## config.mk

```make
export PLATFORM = asap7
export DESIGN_NAME = seven_seg_mux_counter
export DESIGN_NICKNAME = d
export VERILOG_FILES = /design/src/rtl/seven_seg_pkg.sv /design/src/rtl/seven_seg_digit_counter.sv /design/src/rtl/seven_seg_mux_counter.sv
export SDC_FILE = /design/constraint.sdc
export NUM_CORES = 1
export LEC_CHECK = 0
export BUFFER_PORTS_ARGS = -buffer_cell BUFx2_ASAP7_75t_R
export CORE_ASPECT_RATIO = 2
export CORE_MARGIN = 1.5
export CORE_UTILIZATION = 45
export CORNER = BC
export CTS_CLUSTER_SIZE = 16
export DETAILED_ROUTE_END_ITERATION = 6
export PLACE_DENSITY = 0.65
export SETUP_SLACK_MARGIN = 5.0
export SLEW_MARGIN = 20
export SYNTH_ARGS = -nofsm -noshare
export SYNTH_HDL_FRONTEND = slang
export SYNTH_HIERARCHICAL = 1
export SYNTH_MINIMUM_KEEP_SIZE = 0
export SYNTH_SLANG_ARGS = --single-unit
```

## constraint.sdc

```tcl
# times in ps, capacitances in fF
create_clock -name clock -period 800 [get_ports clock]
set_clock_uncertainty 20 [all_clocks]
set_input_delay 120 -clock clock [delete_from_list [all_inputs] [get_ports clock]]
set_output_delay 120 -clock clock [all_outputs]
set_load 3 [all_outputs]
```

## src/rtl/seven_seg_pkg.sv

```systemverilog
// Shared definitions for the multiplexed seven-segment counter.
//
// Contents:
//   nibble_t    - one displayed digit (4 bits, hex or BCD)
//   SEG_A/SEG_G - bit positions of segments a and g in a segment word
//   SEG_W       - width of a segment word (a..g)
//   SEG_TABLE   - active-high segment patterns for nibbles 0..F
//   encode()    - nibble -> segment word lookup
package seven_seg_pkg;

    typedef logic [3:0] nibble_t;

    // Segment word layout: bit6..0 = g,f,e,d,c,b,a.
    localparam int SEG_A = 0;
    localparam int SEG_G = 6;
    localparam int SEG_W = SEG_G - SEG_A + 1;

    // Entry 15 (F) first so that SEG_TABLE[n] is the pattern for nibble n.
    localparam logic [15:0][SEG_W-1:0] SEG_TABLE = {
        7'h71, 7'h79, 7'h5E, 7'h39, 7'h7C, 7'h77, 7'h6F, 7'h7F,
        7'h07, 7'h7D, 7'h6D, 7'h66, 7'h4F, 7'h5B, 7'h06, 7'h3F
    };

    function automatic logic [SEG_W-1:0] encode(input nibble_t n);
        return SEG_TABLE[n];
    endfunction

endpackage

```

## src/rtl/seven_seg_digit_counter.sv

```systemverilog
// One digit of the ripple up/down counter.
//
// Ports:
//   clock, reset - system clock, synchronous active-high reset
//   up           - 1 = count up, 0 = count down
//   bcd          - 1 = decimal digit (0-9), 0 = hex digit (0-F)
//   carryIn      - step request from the digit below (or the prescaler)
//   load         - parallel load strobe, beats carryIn
//   loadNibble   - value taken on load (not range-checked)
//   value        - current digit contents
//   carryOut     - carry (up) or borrow (down) into the next digit
module seven_seg_digit_counter
    import seven_seg_pkg::*;
(
    input  logic    clock,
    input  logic    reset,
    input  logic    up,
    input  logic    bcd,
    input  logic    carryIn,
    input  logic    load,
    input  nibble_t loadNibble,
    output nibble_t value,
    output logic    carryOut
);

    nibble_t value_q;
    nibble_t value_d;
    logic    at_top;

    always_comb begin
        // In BCD mode anything >= 9 (including stray A-F) rolls over to 0 with a carry.
        at_top   = bcd ? (value_q >= 4'd9) : (value_q == 4'hF);
        value_d  = value_q;
        carryOut = 1'b0;
        if (load) begin
            value_d = loadNibble;
        end else if (carryIn) begin
            if (up) begin
                if (at_top) begin
                    value_d  = 4'd0;
                    carryOut = 1'b1;
                end else begin
                    value_d = value_q + 4'd1;
                end
            end else if (value_q == 4'd0) begin
                value_d  = bcd ? 4'd9 : 4'hF;
                carryOut = 1'b1;
            end else if (bcd && (value_q > 4'd9)) begin
                // Stray A-F in BCD mode drops to 9 without borrowing.
                value_d = 4'd9;
            end else begin
                value_d = value_q - 4'd1;
            end
        end
    end

    always_ff @(posedge clock) begin
        if (reset) begin
            value_q <= '0;
        end else begin
            value_q <= value_d;
        end
    end

    assign value = value_q;

endmodule

```

## src/rtl/seven_seg_mux_counter.sv

```systemverilog
// N-digit up/down hex/BCD counter with parallel load, leading-zero
// blanking and a time-multiplexed seven-segment driver.
//
// Ports:
//   clock, reset  - system clock, synchronous active-high reset
//   io_en         - count enable (freezes prescaler and counter when 0)
//   io_up         - 1 = count up, 0 = count down
//   io_bcd        - 1 = decimal digits, 0 = hex digits
//   io_blank      - blank leading zero digits (digit 0 never blanked)
//   io_load       - parallel load strobe, io_loadValue nibble i -> digit i
//   io_seg        - registered segments g..a, active-high
//   io_digitSel   - registered one-hot digit enable
//   io_tick       - registered one-cycle pulse on each count step
//   io_value      - counter contents
module seven_seg_mux_counter
    import seven_seg_pkg::*;
#(
    parameter int NUM_DIGITS  = 4,
    parameter int TICK_DIV    = 10000000,
    parameter int REFRESH_DIV = 1000
) (
    input  logic                    clock,
    input  logic                    reset,
    input  logic                    io_en,
    input  logic                    io_up,
    input  logic                    io_bcd,
    input  logic                    io_blank,
    input  logic                    io_load,
    input  logic [4*NUM_DIGITS-1:0] io_loadValue,
    output logic [SEG_W-1:0]        io_seg,
    output logic [NUM_DIGITS-1:0]   io_digitSel,
    output logic                    io_tick,
    output logic [4*NUM_DIGITS-1:0] io_value
);

    localparam int VAL_W  = 4 * NUM_DIGITS;
    localparam int TICK_W = (TICK_DIV > 1) ? $clog2(TICK_DIV) : 1;
    localparam int REF_W  = (REFRESH_DIV > 1) ? $clog2(REFRESH_DIV) : 1;
    localparam int IDX_W  = (NUM_DIGITS > 1) ? $clog2(NUM_DIGITS) : 1;

    // ---------------- prescaler ----------------
    logic [TICK_W-1:0] presc_q, presc_d;
    logic              tick_q, tick_d;
    logic              step;

    always_comb begin
        presc_d = presc_q;
        step    = 1'b0;
        tick_d  = 1'b0;
        if (io_load) begin
            // Load restarts the tick period and swallows a coincident step.
            presc_d = '0;
        end else if (io_en) begin
            if (presc_q == TICK_W'(TICK_DIV - 1)) begin
                presc_d = '0;
                step    = 1'b1;
                tick_d  = 1'b1;
            end else begin
                presc_d = presc_q + TICK_W'(1);
            end
        end
    end

    // ---------------- digit carry chain ----------------
    logic [NUM_DIGITS:0] carry_chain;
    logic [VAL_W-1:0]    value;
    logic                wrap_carry_unused;

    assign carry_chain[0] = step;

    for (genvar i = 0; i < NUM_DIGITS; i++) begin : g_digit
        seven_seg_digit_counter u_digit (
            .clock      (clock),
            .reset      (reset),
            .up         (io_up),
            .bcd        (io_bcd),
            .carryIn    (carry_chain[i]),
            .load       (io_load),
            .loadNibble (io_loadValue[4*i +: 4]),
            .value      (value[4*i +: 4]),
            .carryOut   (carry_chain[i+1])
        );
    end

    // Carry out of the top digit is a full wrap and is simply dropped.
    assign wrap_carry_unused = carry_chain[NUM_DIGITS];

    // ---------------- display multiplexing ----------------
    logic [REF_W-1:0]      refresh_q, refresh_d;
    logic [IDX_W-1:0]      idx_q, idx_d;
    logic [SEG_W-1:0]      seg_q, seg_d;
    logic [NUM_DIGITS-1:0] sel_q, sel_d;
    logic [VAL_W-1:0]      upper;
    logic                  blank;

    always_comb begin
        refresh_d = refresh_q + REF_W'(1);
        idx_d     = idx_q;
        if (refresh_q == REF_W'(REFRESH_DIV - 1)) begin
            refresh_d = '0;
            idx_d     = (idx_q == IDX_W'(NUM_DIGITS - 1)) ? '0 : idx_q + IDX_W'(1);
        end
        // Selected digit and everything above it, shifted down to bit 0.
        upper = value >> {idx_q, 2'b00};
        blank = io_blank && (idx_q != '0) && (upper == '0);
        seg_d = blank ? '0 : encode(value[{idx_q, 2'b00} +: 4]);
        sel_d = NUM_DIGITS'(1) << idx_q;
    end

    always_ff @(posedge clock) begin
        if (reset) begin
            presc_q   <= '0;
            tick_q    <= 1'b0;
            refresh_q <= '0;
            idx_q     <= '0;
            seg_q     <= '0;
            sel_q     <= '0;
        end else begin
            presc_q   <= presc_d;
            tick_q    <= tick_d;
            refresh_q <= refresh_d;
            idx_q     <= idx_d;
            seg_q     <= seg_d;
            sel_q     <= sel_d;
        end
    end

    assign io_seg      = seg_q;
    assign io_digitSel = sel_q;
    assign io_tick     = tick_q;
    assign io_value    = value;

endmodule

```

==> qor.csv, run 1 <==
stage,metric,value,unit
sta,Fin. Hold Viols,0,
sta,worst rel slew slack,0.609,
sta,final setup violation count,0,
finish,most frequent cells in the layout,"DFFHQNx1, BUFx2, AND3x1, INVx1, NAND2x1",
finish,Register Area,18.7,µm²
detailed_routing,M2 Wirelength,431,µm
sta,max-slew violations,0,
worst_setup_path,Max stage delay on crit path,47,ps
yosys,Syn Inst Count,513,
place,# port buffers,50,
die,Die Area,226,µm²
finish,Fillers,759,
place,Post-DP Area,67.4,µm²
worst_setup_path,CP cell instances,BUFx2 > INVx1 > OR5x1 > OR4x1 > OR2x2 > NOR2x1 > OA211x2 > OA211x2 > OA211x2 > INVx1 > AOI211x1 > OR3x1 > OA211x2,
detailed_routing,Iteration-0 DRC Markers,129,
clock_network,TritonCTS clock tree,done,
clock_network,clock slew at reported path FFs,16,ps
finish,"commonest non-fill, non-tap cell in the layout",DFFHQNx1,
worst_setup_path,Worst Setup SP,io_en,
clock_network,CTS sink cnt,64,
status,status,"complete, no violations",
power,Pleak,41.1,nW
sta,TNS Setup,0,ps
worst_setup_path,R2R cell count,12,
global_route,M2 usage,0.132,
global_route,global-route wire length before repair,2130,µm
die,IO Count,51,
worst_setup_path,"setup slack, reg-to-reg",411,ps
worst_setup_path,R2R Path Start,presc_q[1]$_SDFFE_PP0P_,
power,PwrDens,4250,nW/µm²
min_path,Hold EP,presc_q[2]$_SDFFE_PP0P_,
detailed_routing,DRC viols,0,
finish,Final Cell Area,69.3,µm²
power,maximum VDD drop,1.26,mV
detailed_routing,Via density,7.09,
die,Die Ht,19.8,µm
place,Placer Congestion,0.526,
clock_network,total CTS buffers,9,
global_route,GRT Total Usage,0.0719,
sta,worst-margin pin slew,125,ps
clock_network,post-CTS sizing,0,
clock_network,cts hold-fix bufs,0,
finish,"Core Util, Final",0.503,
worst_setup_path,reg2reg end,g_digit[3].u_digit/value[0]$_SDFFE_PP0P_,
detailed_routing,M3 WL,754,µm
global_route,GR peak layer,M3,
detailed_routing,routed via count,4758,
yosys,Netlist Area Pre-Place,63.5,µm²
finish,share of layout cells above drive strength 1,0.339,
job,max_cap viols,0,
clock_network,H-tree Lvls,3,
clock_network,Root Driver,BUFx4,
worst_setup_path,"Top cell by count, worst path",OA211x2,
worst_setup_path,CP Max Fanout,12,
sta,Max Clk Rate,2.34,GHz
detailed_routing,M4 WL,74,µm
clock_network,postcts setup bufs,0,
clock_network,clock latency on the worst-skew pair,46,ps
finish,footprint of the multi-input gates,38.9,µm²
worst_setup_path,critical path class,primary input to register,
die,Initial Utilization,0.460,
worst_setup_path,Setup crit start kind,primary input,
min_path,Hold Path Stages,2,
detailed_routing,ANT nets after route,0,
finish,nets@finish,568,
min_path,Hold Path Class,register to register,
global_route,M4 usage,0.0175,
detailed_routing,Total Wirelength,1300,µm
finish,P&R area growth vs syn,9.28,%
yosys,Mapped Avg Cell Area,0.124,µm²
min_path,Hold Crit Start,presc_q[2]$_SDFFE_PP0P_,
yosys,Post-Syn Nets,536,
detailed_routing,drt pass-1 iters,4,
yosys,yosys warns,36,
sta,Final min period,426,ps
global_route,largest net degree at the start of global routing,35,
global_route,M3 usage,0.171,
worst_setup_path,Crit. End Element,register,
power,Tot Pwr,294,µW
sta,unrepaired setup endpoints after global routing,no,
worst_setup_path,CP required,823,ps
sta,period utilization,0.533,
die,FP Rows,61,
die,Die W,11.4,µm
detailed_routing,DR WL/cell,1.94,µm
worst_setup_path,CP Data Arrival Time,450,ps
clock_network,Clock Tree Buf Depth,2,
worst_setup_path,Critical Path Slowest Stage Cell,OA211x2,
finish,antenna fix cells,0,
global_route,vias in the first global route,4591,
die,total core area,138,µm²
global_route,grt total ovfl,0,
place,DP HPWL,996,µm
-- per-layer routing --
| metal | up-vias | part of all wire |
|---|---|---|
| M2 | 2573 | 0.33 |
| M3 | 231 | 0.58 |
| M7 | - | 0 |
| M5 | 0 | 0.033 |
| M6 | 0 | 0 |
| M4 | 40 | 0.057 |
| M1 | 1914 | - |
-- cell type report --
class	count	share of cell area
Timing Repair Buffer	50	0.0526
Inverter	57	0.0385
Clock inverter	1	0.00105
Tap cell	122	0.0513
Sequential cell	64	0.269
Clock buffer	14	0.0267
Multi-Input combinational cell	363	0.561
-- power breakdown --
| group | internal [mW] | switching (mW) |
|---|---|---|
| clock network | 0.0585 | 0.0444 |
| registers | 0.125 | 0.00804 |
| logic | 0.0285 | 0.0303 |
| total | 0.212 | 0.0827 |
-- how the worst max path moves through the flow --
stage	end	cells after the start	slack, ps
2_1_floorplan	g_digit[3].u_digit/value[0]$_SDFFE_PP0P_	13	372
3_3_place_gp	g_digit[3].u_digit/value[0]$_SDFFE_PP0P_	13	328
3_5_place_dp	g_digit[3].u_digit/value[0]$_SDFFE_PP0P_	13	323
4_1_cts	g_digit[3].u_digit/value[0]$_SDFFE_PP0P_	13	379
5_1_grt	g_digit[3].u_digit/value[0]$_SDFFE_PP0P_	13	367
6_report	g_digit[3].u_digit/value[0]$_SDFFE_PP0P_	13	374
-- metrics by stage --
| stage | cells | setup WS, ps | hold WS, ps |
|---|---|---|---|
| final | 671 | 374 | 25.0 |
| after global routing | 671 | 367 | 26.6 |
| after CTS | 671 | 379 | 25.3 |
| after detailed placement | 656 | 323 | 24.7 |
| after global placement | 656 | 328 | 24.3 |
| after floorplan | 513 | 372 | 23.0 |
-- worst max-delay path: cells and delay by family --
family	cells	cell delay (ps)
buf+inv	3	41
compound gates	5	161
simple gates	5	121
-- flip-flops by register name (all words and copies together), names as in the netlist --
signal / flops
io_seg: 7
io_tick: 1
idx_q: 2
refresh_q: 10
g_digit.u_digit/value: 16
presc_q: 24
io_digitSel: 4
(Power assumes the default switching activity.)
==> run 2, diff against run 1 <==
- clock period: 800 -> 415 ps (I/O delays scaled with it)
==> qor.csv, run 2 (synthesis results as in run 1) <==
stage,metric,value,unit,change
finish,Final Cell Area,70.2,µm²,+1.2%
die,IO Count,51,,unchanged
global_route,GRT Total Usage,0.0712,,-0.000648
worst_setup_path,"setup slack, reg-to-reg",54,ps,-357 ps
status,status,"complete, no violations",,
detailed_routing,routed via count,4749,,-0.19%
finish,Post-Layout Cell Count,678,,+1.0%
job,max_cap viols,0,,unchanged
worst_setup_path,Max stage delay on crit path,55,ps,+7 ps
place,Placer Congestion,0.533,,+1.3%
worst_setup_path,R2R cell count,12,,unchanged
sta,worst-margin pin slew,94.5,ps,-30.7 ps
detailed_routing,M3 WL,766,µm,+1.6%
die,Die Ht,19.8,µm,unchanged
detailed_routing,Via density,7.00,,-1.2%
sta,final setup violation count,0,,unchanged
sta,Max Clk Rate,2.77,GHz,
finish,"Most flops, register",presc_q,,
global_route,vias in the first global route,4556,,-0.76%
min_path,Hold Path Class,primary input to register,,
worst_setup_path,critical path class,register to register,,
sta,worst rel slew slack,0.705,,+0.0958
power,PwrDens,8490,nW/µm²,+100%
worst_setup_path,CP cell instances,NOR2x1 > AND5x1 > NAND3x1 > OR2x2 > NOR2x1 > OA211x2 > OA211x2 > OA211x2 > INVx1 > AOI211x1 > OR3x1 > OA211x2,,
die,Die Area,226,µm²,unchanged
place,Post-Place Setup Slack,28.2,ps,-295 ps
worst_setup_path,Worst Setup SP,presc_q[19]$_SDFFE_PP0P_,,
clock_network,Root Driver,BUFx4,,
die,FP Rows,61,,unchanged
detailed_routing,M2 Wirelength,425,µm,-1.4%
finish,antenna fix cells,0,,unchanged
finish,share of layout cells above drive strength 1,0.347,,+0.00832
sta,max-slew violations,0,,unchanged
clock_network,cts hold-fix bufs,0,,unchanged
detailed_routing,ANT nets after route,0,,unchanged
sta,Min Hold Slack,9.75,ps,-15.3 ps
clock_network,postcts setup bufs,0,,unchanged
sta,Fin. Hold Viols,0,,unchanged
finish,"commonest non-fill, non-tap cell in the layout",DFFHQNx1,,
finish,nets@finish,574,,+1.1%
detailed_routing,max layer used,M5,,
finish,P&R area growth vs syn,10.6,%,
sta,Final min period,361,ps,
power,maximum VDD drop,2.67,mV,+110%
worst_setup_path,CP required,442,ps,-382 ps
finish,max reg flops,24,,unchanged
place,placed cell count,662,,+0.91%
clock_network,post-CTS sizing,0,,unchanged
die,total core area,138,µm²,unchanged
clock_network,H-tree Lvls,3,,unchanged
detailed_routing,Iteration-0 DRC Markers,111,,-14%
detailed_routing,M4 WL,79,µm,+6.8%
worst_setup_path,Critical Path Slowest Stage Cell,DFFHQNx1,,
worst_setup_path,"Top cell by count, worst path",OA211x2,,
place,Post-DP Area,67.9,µm²,+0.78%
clock_network,total CTS buffers,9,,unchanged
global_route,grt total ovfl,0,,unchanged
detailed_routing,DR WL/cell,1.94,µm,about the same
finish,"Core Util, Final",0.509,,+0.00624
worst_setup_path,reg2reg end,g_digit[3].u_digit/value[0]$_SDFFE_PP0P_,,
sta,unrepaired setup endpoints after global routing,no,,
worst_setup_path,CP Max Fanout,6,,-6
clock_network,Clock Tree Buf Depth,2,,unchanged
die,Initial Utilization,0.460,,unchanged
die,Die W,11.4,µm,unchanged
power,Tot Pwr,596,µW,+100%
worst_setup_path,CP Data Arrival Time,387,ps,-62 ps
worst_setup_path,Worst Setup EP,g_digit[3].u_digit/value[0]$_SDFFE_PP0P_,,
place,DP HPWL,1030,µm,+3.0%
detailed_routing,DRC viols,0,,unchanged
power,Pleak,42.0,nW,+2.2%
sta,TNS Setup,0,ps,unchanged
global_route,largest net degree at the start of global routing,28,,-20%
finish,most frequent cells in the layout,"DFFHQNx1, BUFx2, AND3x1, INVx1, NAND2x1",,
clock_network,clock latency on the worst-skew pair,48,ps,+2 ps
sta,period utilization,0.869,,
detailed_routing,Total Wirelength,1320,µm,+1.1%
sta,final worst slack,54.3,ps,-319 ps
worst_setup_path,R2R Path Start,presc_q[19]$_SDFFE_PP0P_,,
place,# port buffers,50,,unchanged
clock_network,CTS sink cnt,64,,unchanged
worst_setup_path,Crit. End Element,register,,
clock_network,clock slew at reported path FFs,19,ps,+3 ps
worst_setup_path,Setup crit start kind,register,,
global_route,global-route wire length before repair,2100,µm,-1.8%
detailed_routing,drt pass-1 iters,4,,unchanged
clock_network,TritonCTS clock tree,done,,
-- run 2: report_power, final --
group	switching, mW	total (mW)	internal, mW
registers	0.0138	0.254	0.240
clock network	0.0988	0.227	0.128
logic	0.0602	0.116	0.0557
total	0.173	0.596	0.423
-- run 2: layout make-up --
type                       count  area [µm²]
sequential                    64        18.7
clock inverter                 4       0.350
fill                         764        67.7
tap                          122        3.56
clock buffer                  12        1.91
multi-input combinational    363        38.9
inverter                      57        2.67
timing repair buffer          56        4.17
-- run 2: worst max-delay path: cells and delay by family (launching register included) --
family	cells	cell delay, ps
flip-flops	1	55
AO/OA/AOI/OAI	5	157
buffers and inverters	1	17
AND/OR/NAND/NOR	6	109
-- run 2: metal layers --
metal  vias up  GRT usage
M1        1927          -
M2        2540      0.124
M3         239      0.171
M4          43     0.0203
M5           0     0.0237
M6           0          0
M7           -          0
-- run 2: how the worst min path moves through the flow --
stage / from / to / slack [ps] / cells after the start
finish: io_loadValue[6] / g_digit[1].u_digit/value[2]$_SDFFE_PP0P_ / 10 / 3
global route: io_loadValue[10] / g_digit[2].u_digit/value[2]$_SDFFE_PP0P_ / 9 / 3
CTS: io_loadValue[6] / g_digit[1].u_digit/value[2]$_SDFFE_PP0P_ / 9 / 3
detailed placement: presc_q[4]$_SDFFE_PP0P_ / presc_q[4]$_SDFFE_PP0P_ / 24 / 2
global placement: presc_q[4]$_SDFFE_PP0P_ / presc_q[4]$_SDFFE_PP0P_ / 24 / 2
floorplan: presc_q[4]$_SDFFE_PP0P_ / presc_q[4]$_SDFFE_PP0P_ / 23 / 2
